File: config.mk
export PLATFORM = asap7
export DESIGN_NAME = program_sequencer_flat
export DESIGN_NICKNAME = d
export VERILOG_FILES = /design/src/rtl/program_sequencer_if.sv /design/src/rtl/program_sequencer.sv /design/src/flat_wrapper.sv
export SDC_FILE = /design/constraint.sdc
export NUM_CORES = 1
export LEC_CHECK = 0
export ABC_CLOCK_PERIOD_IN_PS = 570
export CORE_ASPECT_RATIO = 1.1
export CORE_UTILIZATION = 52
export CORNER = TC
export DETAILED_ROUTE_END_ITERATION = 8
export DONT_BUFFER_PORTS = 1
export GPL_ROUTABILITY_DRIVEN = 0
export GPL_TIMING_DRIVEN = 0
export MAX_ROUTING_LAYER = M5
export PLACE_DENSITY = 0.79
export SLEW_MARGIN = 20
export SYNTH_ARGS = -nofsm -noshare
export SYNTH_HDL_FRONTEND = slang
export SYNTH_SLANG_ARGS = --single-unit
File: constraint.sdc
# times in ps, capacitances in fF
create_clock -name clk -period 570 [get_ports clk]
set_input_delay 28.5 -clock clk [delete_from_list [all_inputs] [get_ports clk]]
set_output_delay 28.5 -clock clk [all_outputs]
set_load 2 [all_outputs]
File: src/rtl/program_sequencer_if.sv
// Command/status bundle between the control unit (master) and the program sequencer (slave).
// Widths follow ADDR_W and STACK_DEPTH so both ends agree on pc and stack_count sizes.
interface program_sequencer_if #(
   parameter int ADDR_W      = 8,
   parameter int STACK_DEPTH = 4
);
   localparam int CNT_W = $clog2(STACK_DEPTH + 1);

   logic              enable_increment;
   logic              jump;
   logic              branch;
   logic              call;
   logic              ret;
   logic              clear_err;
   logic [ADDR_W-1:0] target;
   logic [ADDR_W-1:0] offset;
   logic [ADDR_W-1:0] pc;
   logic [CNT_W-1:0]  stack_count;
   logic              stack_full;
   logic              stack_empty;
   logic              overflow;
   logic              underflow;

   modport master (
      output enable_increment, jump, branch, call, ret, clear_err, target, offset,
      input  pc, stack_count, stack_full, stack_empty, overflow, underflow
   );

   modport slave (
      input  enable_increment, jump, branch, call, ret, clear_err, target, offset,
      output pc, stack_count, stack_full, stack_empty, overflow, underflow
   );
endinterface

File: src/rtl/program_sequencer.sv
// Program counter with increment, jump, relative branch and call/return on falling clk edges.
// Return-address stack and its flags exist only when PC_RETURN_STACK_EN is defined.
module program_sequencer #(
   parameter int                 ADDR_W      = 8,
   parameter logic [ADDR_W-1:0]  RESET_ADDR  = '0,
   parameter int                 STACK_DEPTH = 4
) (
   input logic                clk,
   input logic                reset,
   program_sequencer_if.slave bus
);
   localparam int CNT_W = $clog2(STACK_DEPTH + 1);
   localparam int IDX_W = (STACK_DEPTH > 1) ? $clog2(STACK_DEPTH) : 1;

   typedef enum logic [2:0] {
      CMD_HOLD,
      CMD_INC,
      CMD_BRANCH,
      CMD_JUMP,
      CMD_CALL,
      CMD_RET
   } cmd_e;

   function automatic logic [ADDR_W-1:0] wrap_add(input logic [ADDR_W-1:0]        base,
                                                  input logic signed [ADDR_W-1:0] disp);
      return base + ADDR_W'($unsigned(disp));
   endfunction

   cmd_e                     cmd;
   logic [ADDR_W-1:0]        pc_r;
   logic [ADDR_W-1:0]        pc_nxt;
   logic [ADDR_W-1:0]        pc_inc;
   logic signed [ADDR_W-1:0] offset_s;

   assign offset_s = signed'(bus.offset);
   assign pc_inc   = wrap_add(pc_r, ADDR_W'(1));

   // Highest-priority asserted command wins; the rest are dropped this cycle.
   always_comb begin
      cmd = CMD_HOLD;
      if (bus.ret)                   cmd = CMD_RET;
      else if (bus.call)             cmd = CMD_CALL;
      else if (bus.jump)             cmd = CMD_JUMP;
      else if (bus.branch)           cmd = CMD_BRANCH;
      else if (bus.enable_increment) cmd = CMD_INC;
   end

`ifdef PC_RETURN_STACK_EN
   logic [ADDR_W-1:0] stack_mem [STACK_DEPTH];
   logic [CNT_W-1:0]  count_r;
   logic [CNT_W-1:0]  count_nxt;
   logic [IDX_W-1:0]  push_idx;
   logic [IDX_W-1:0]  top_idx;
   logic              full;
   logic              empty;
   logic              push;
   logic              ovf_set;
   logic              unf_set;
   logic              ovf_r;
   logic              unf_r;

   assign full     = (count_r == CNT_W'(STACK_DEPTH));
   assign empty    = (count_r == '0);
   assign push_idx = IDX_W'(count_r);
   assign top_idx  = IDX_W'(count_r - CNT_W'(1));

   always_comb begin
      pc_nxt    = pc_r;
      count_nxt = count_r;
      push      = 1'b0;
      ovf_set   = 1'b0;
      unf_set   = 1'b0;
      case (cmd)
         CMD_INC:    pc_nxt = pc_inc;
         CMD_BRANCH: pc_nxt = wrap_add(pc_r, offset_s);
         CMD_JUMP:   pc_nxt = bus.target;
         CMD_CALL: begin
            pc_nxt = bus.target;
            if (full) begin
               ovf_set = 1'b1;
            end else begin
               push      = 1'b1;
               count_nxt = count_r + CNT_W'(1);
            end
         end
         CMD_RET: begin
            if (empty) begin
               unf_set = 1'b1;
            end else begin
               pc_nxt    = stack_mem[top_idx];
               count_nxt = count_r - CNT_W'(1);
            end
         end
         default: pc_nxt = pc_r;
      endcase
   end

   // Stack storage carries no reset: entries at or above count are never read.
   always_ff @(negedge clk) begin
      if (push) stack_mem[push_idx] <= pc_inc;
   end

   always_ff @(negedge clk or posedge reset) begin
      if (reset) begin
         count_r <= '0;
         ovf_r   <= 1'b0;
         unf_r   <= 1'b0;
      end else begin
         count_r <= count_nxt;
         // A new error in the same cycle as clear_err keeps the flag set.
         if (ovf_set)            ovf_r <= 1'b1;
         else if (bus.clear_err) ovf_r <= 1'b0;
         if (unf_set)            unf_r <= 1'b1;
         else if (bus.clear_err) unf_r <= 1'b0;
      end
   end

   assign bus.stack_count = count_r;
   assign bus.stack_full  = full;
   assign bus.stack_empty = empty;
   assign bus.overflow    = ovf_r;
   assign bus.underflow   = unf_r;

   a_count_bound: assert property (@(negedge clk) disable iff (reset)
      count_r <= CNT_W'(STACK_DEPTH));
   a_full_empty_excl: assert property (@(negedge clk) disable iff (reset)
      !(full && empty));
`else
   logic unused_clear_err;

   assign unused_clear_err = bus.clear_err;

   // Without a stack, call degenerates to jump and ret leaves pc untouched.
   always_comb begin
      pc_nxt = pc_r;
      case (cmd)
         CMD_INC:    pc_nxt = pc_inc;
         CMD_BRANCH: pc_nxt = wrap_add(pc_r, offset_s);
         CMD_JUMP:   pc_nxt = bus.target;
         CMD_CALL:   pc_nxt = bus.target;
         CMD_RET:    pc_nxt = pc_r;
         default:    pc_nxt = pc_r;
      endcase
   end

   assign bus.stack_count = '0;
   assign bus.stack_full  = 1'b0;
   assign bus.stack_empty = 1'b1;
   assign bus.overflow    = 1'b0;
   assign bus.underflow   = 1'b0;
`endif

   always_ff @(negedge clk or posedge reset) begin
      if (reset) pc_r <= RESET_ADDR;
      else       pc_r <= pc_nxt;
   end

   assign bus.pc = pc_r;
endmodule

File: src/flat_wrapper.sv
// flat-port wrapper written by rule: the top's interface ports become plain ports
module program_sequencer_flat 
#(
   parameter int                 ADDR_W      = 8,
   parameter logic [ADDR_W-1:0]  RESET_ADDR  = '0,
   parameter int                 STACK_DEPTH = 4
)
  (clk, reset, bus_enable_increment, bus_jump, bus_branch, bus_call, bus_ret, bus_clear_err, bus_target, bus_offset, bus_pc, bus_stack_count, bus_stack_full, bus_stack_empty, bus_overflow, bus_underflow);
  program_sequencer_if #(.ADDR_W(ADDR_W), .STACK_DEPTH(STACK_DEPTH)) bus_i ();
  input logic clk;
  input logic reset;
  input wire logic [$bits(bus_i.enable_increment)-1:0] bus_enable_increment;
  input wire logic [$bits(bus_i.jump)-1:0] bus_jump;
  input wire logic [$bits(bus_i.branch)-1:0] bus_branch;
  input wire logic [$bits(bus_i.call)-1:0] bus_call;
  input wire logic [$bits(bus_i.ret)-1:0] bus_ret;
  input wire logic [$bits(bus_i.clear_err)-1:0] bus_clear_err;
  input wire logic [$bits(bus_i.target)-1:0] bus_target;
  input wire logic [$bits(bus_i.offset)-1:0] bus_offset;
  output wire logic [$bits(bus_i.pc)-1:0] bus_pc;
  output wire logic [$bits(bus_i.stack_count)-1:0] bus_stack_count;
  output wire logic [$bits(bus_i.stack_full)-1:0] bus_stack_full;
  output wire logic [$bits(bus_i.stack_empty)-1:0] bus_stack_empty;
  output wire logic [$bits(bus_i.overflow)-1:0] bus_overflow;
  output wire logic [$bits(bus_i.underflow)-1:0] bus_underflow;
  assign bus_i.enable_increment = bus_enable_increment;
  assign bus_i.jump = bus_jump;
  assign bus_i.branch = bus_branch;
  assign bus_i.call = bus_call;
  assign bus_i.ret = bus_ret;
  assign bus_i.clear_err = bus_clear_err;
  assign bus_i.target = bus_target;
  assign bus_i.offset = bus_offset;
  assign bus_pc = bus_i.pc;
  assign bus_stack_count = bus_i.stack_count;
  assign bus_stack_full = bus_i.stack_full;
  assign bus_stack_empty = bus_i.stack_empty;
  assign bus_overflow = bus_i.overflow;
  assign bus_underflow = bus_i.underflow;
  program_sequencer #(.ADDR_W(ADDR_W), .RESET_ADDR(RESET_ADDR), .STACK_DEPTH(STACK_DEPTH)) u_core (.clk(clk), .reset(reset), .bus(bus_i));
endmodule
==> results.toml <==
[logic_synthesis]
synth_seq_cells = 8
syn_area_per_cell_sq_um = 0.120
synth_seq_area_share = 0.197
ys.flop_type = "DFFASRHQNx1"
yosys.cell_types.count = 33
yosys_warnings = 1
async_reset_ff_frac = 1.00
synth_cells = 128
syn_area_sq_um = 15.4

[critical_path]
r2r-end = "u_core.bus.pc[6]"
crit_type = "input pin to register"
critPathCapture = "u_core.bus.pc[6]"
rrSetupSlack_ps = 188
r2r_start = "u_core.bus.pc[1]"
end_kind = "register"
worstPathMaxFanout = 7
crit_start = "bus_call"
worst-r2r-cell-count = 10
crit_required_ps = 315
cp_data_arrival_time_ps = 368
start_kind = "input pin"

[grt]
gr-total-overflow = 0
grt_pass1_wl_microns = 498
grt_max_degree = 10
track_usage = 0.0931
grt_pass1_vias = 1141

[clock_tree]
clock-sinks = 8
htreeDepth = 1
clk_latency_ps = 51
clk_pin_slew_ps = 10
cts_root_buf = "BUFx2"
cts_inserted_buffers = 3
ctsHoldBuffers = 0
cts_tree = "built"
cts_buffer_depth = 2

[placed_design]
portBuffers = 0
dp_hpwl_microns = 263
placed_area_sq_um = 17.2
dp_slack_ps = -176

[detailed_routing]
wl_per_cell_microns = 1.67
ant_nets = 0
drt_iter0_drc = 39
wl_microns = 324
m4WireLength_microns = 46
m2_length_microns = 99
num_vias = 1224
drc = 0
avgViaCountPerCell = 6.31
firstDrtPassIters = 2
m3WireLength_microns = 162

[timing]
slew_viol_final = 0
worst_pin_slew_ps = 76.2
layout_setup_ws_ps = -53.6
setup_violations = 2
skew_ps = 5.02
rsz0062_at_grt = "yes"
hold_viol_final = 0
slew_headroom = 0.762

[floorplan]
die_y_microns = 7.71
start_util = 0.556
row_count = 20
core_sq_um = 27.7
die-area_sq_um = 55.4
die_w_microns = 7.19
ios = 39

[run]
cap_viol_max_count = 0

[min_path]
hold_class = "register to register"

[final_layout]
fin_nets = 181
fin_area_sq_um = 18.0
antennaDiodeCount = 0
largest_reg_flops = 8
drive_gt1_frac = 0.422
final_util = 0.649
mostFrequentLayoutCell = "INVx1"
layout_common_cells = "INVx1, AO21x1, BUFx2"
area_delta_synth_final_pct = 16.8

[pwr]
power_density_mw_per_mm2 = 4260
finalPower_w = 0.0000766
irDropWorstVdd_uv = 2510
leakage_nw = 12.4

[run_status]
status = "finished with violations"
violations = "negative setup slack"
==> critical path, cell delays in order <==
cell and delay [ps]:
OR3x1 34, BUFx6f 25, OA31x2 28, FAx1 27, INVx1 25, OA221x2 39, OA21x2 20, OA211x2 31
OR4x1 43, XNOR2x1 27, OAI22x1 16, AO22x2 24
==> metal layers <==
layer	track usage	vias up	share of wire
M1	-	477	-
M2	0.132	642	0.31
M3	0.152	85	0.50
M4	0.0467	20	0.14
M5	0.0169	0	0.046
M6	-	0	0
M7	-	-	0
==> cells in the mapped netlist (3+ instances only) <==
| library cell | n | area (sq um) |
|---|---|---|
| OA211x2 | 6 | 0.700 |
| NAND2x1 | 3 | 0.262 |
| XNOR2x2 | 8 | 1.28 |
| OA31x2 | 3 | 0.656 |
| BUFx2 | 9 | 0.656 |
| AO21x1 | 14 | 1.22 |
| AND2x2 | 10 | 0.875 |
| DFFASRHQNx1 | 8 | 3.03 |
| INVx1 | 17 | 0.744 |
| NOR2x1 | 4 | 0.350 |
| OA21x2 | 8 | 0.816 |
| AO32x1 | 3 | 0.350 |
| AOI21x1 | 3 | 0.350 |
| OR3x1 | 6 | 0.525 |
==> stage by stage <==
step	hold slack (ps)	setup TNS (ps)	cells
global placement	65.1	-515	181
floorplan	60.5	-409	141
global route	66.6	-102	194
CTS	64.9	-190	195
detailed placement	66.0	-542	181
finish	64.7	-86.3	194
==> what timing repair did <==
item / 4_1_cts / 5_1_grt
setup endpoints to repair: 3 / 4
setup buffers: 4 / 2
resized for setup: 1 / 7
gates cloned: 0 / 0
pin swaps: 11 / 8
==> cell type report <==
type,count,area [sq um]
plain buffers,9,0.729
clock inverters,8,0.350
tie cells,15,0.656
flip-flops and latches,8,3.03
clock buffers,3,0.219
inverters,16,0.729
repair buffers,6,0.583
well taps,40,1.17
multi-input cells,89,10.5
fillers,152,9.72
==> worst min-delay path by stage <==
stage / startpoint / cells after the start / slack (ps) / end
6_report: u_core.bus.pc[1] / 1 / 65 / u_core.bus.pc[1]
5_1_grt: u_core.bus.pc[1] / 1 / 67 / u_core.bus.pc[1]
4_1_cts: u_core.bus.pc[1] / 1 / 65 / u_core.bus.pc[1]
3_5_place_dp: u_core.bus.pc[1] / 1 / 66 / u_core.bus.pc[1]
3_3_place_gp: u_core.bus.pc[1] / 1 / 65 / u_core.bus.pc[1]
2_1_floorplan: u_core.bus.pc[1] / 1 / 61 / u_core.bus.pc[1]
==> where the power goes <==
group | switching (W) | total (W) | internal, W
combinational | 0.0000189 | 0.0000400 | 0.0000210
sequential | 0.00000169 | 0.0000184 | 0.0000167
clock | 0.0000105 | 0.0000183 | 0.00000781
==> logic make-up after synthesis <==
family,share of synthesized area
xor+xnor,0.0947
buf+inv,0.116
fa+ha+maj,0.0303
compound gates,0.396
flops,0.197
simple gates,0.161
other cells,0.00568
(Power assumes the default switching activity.)
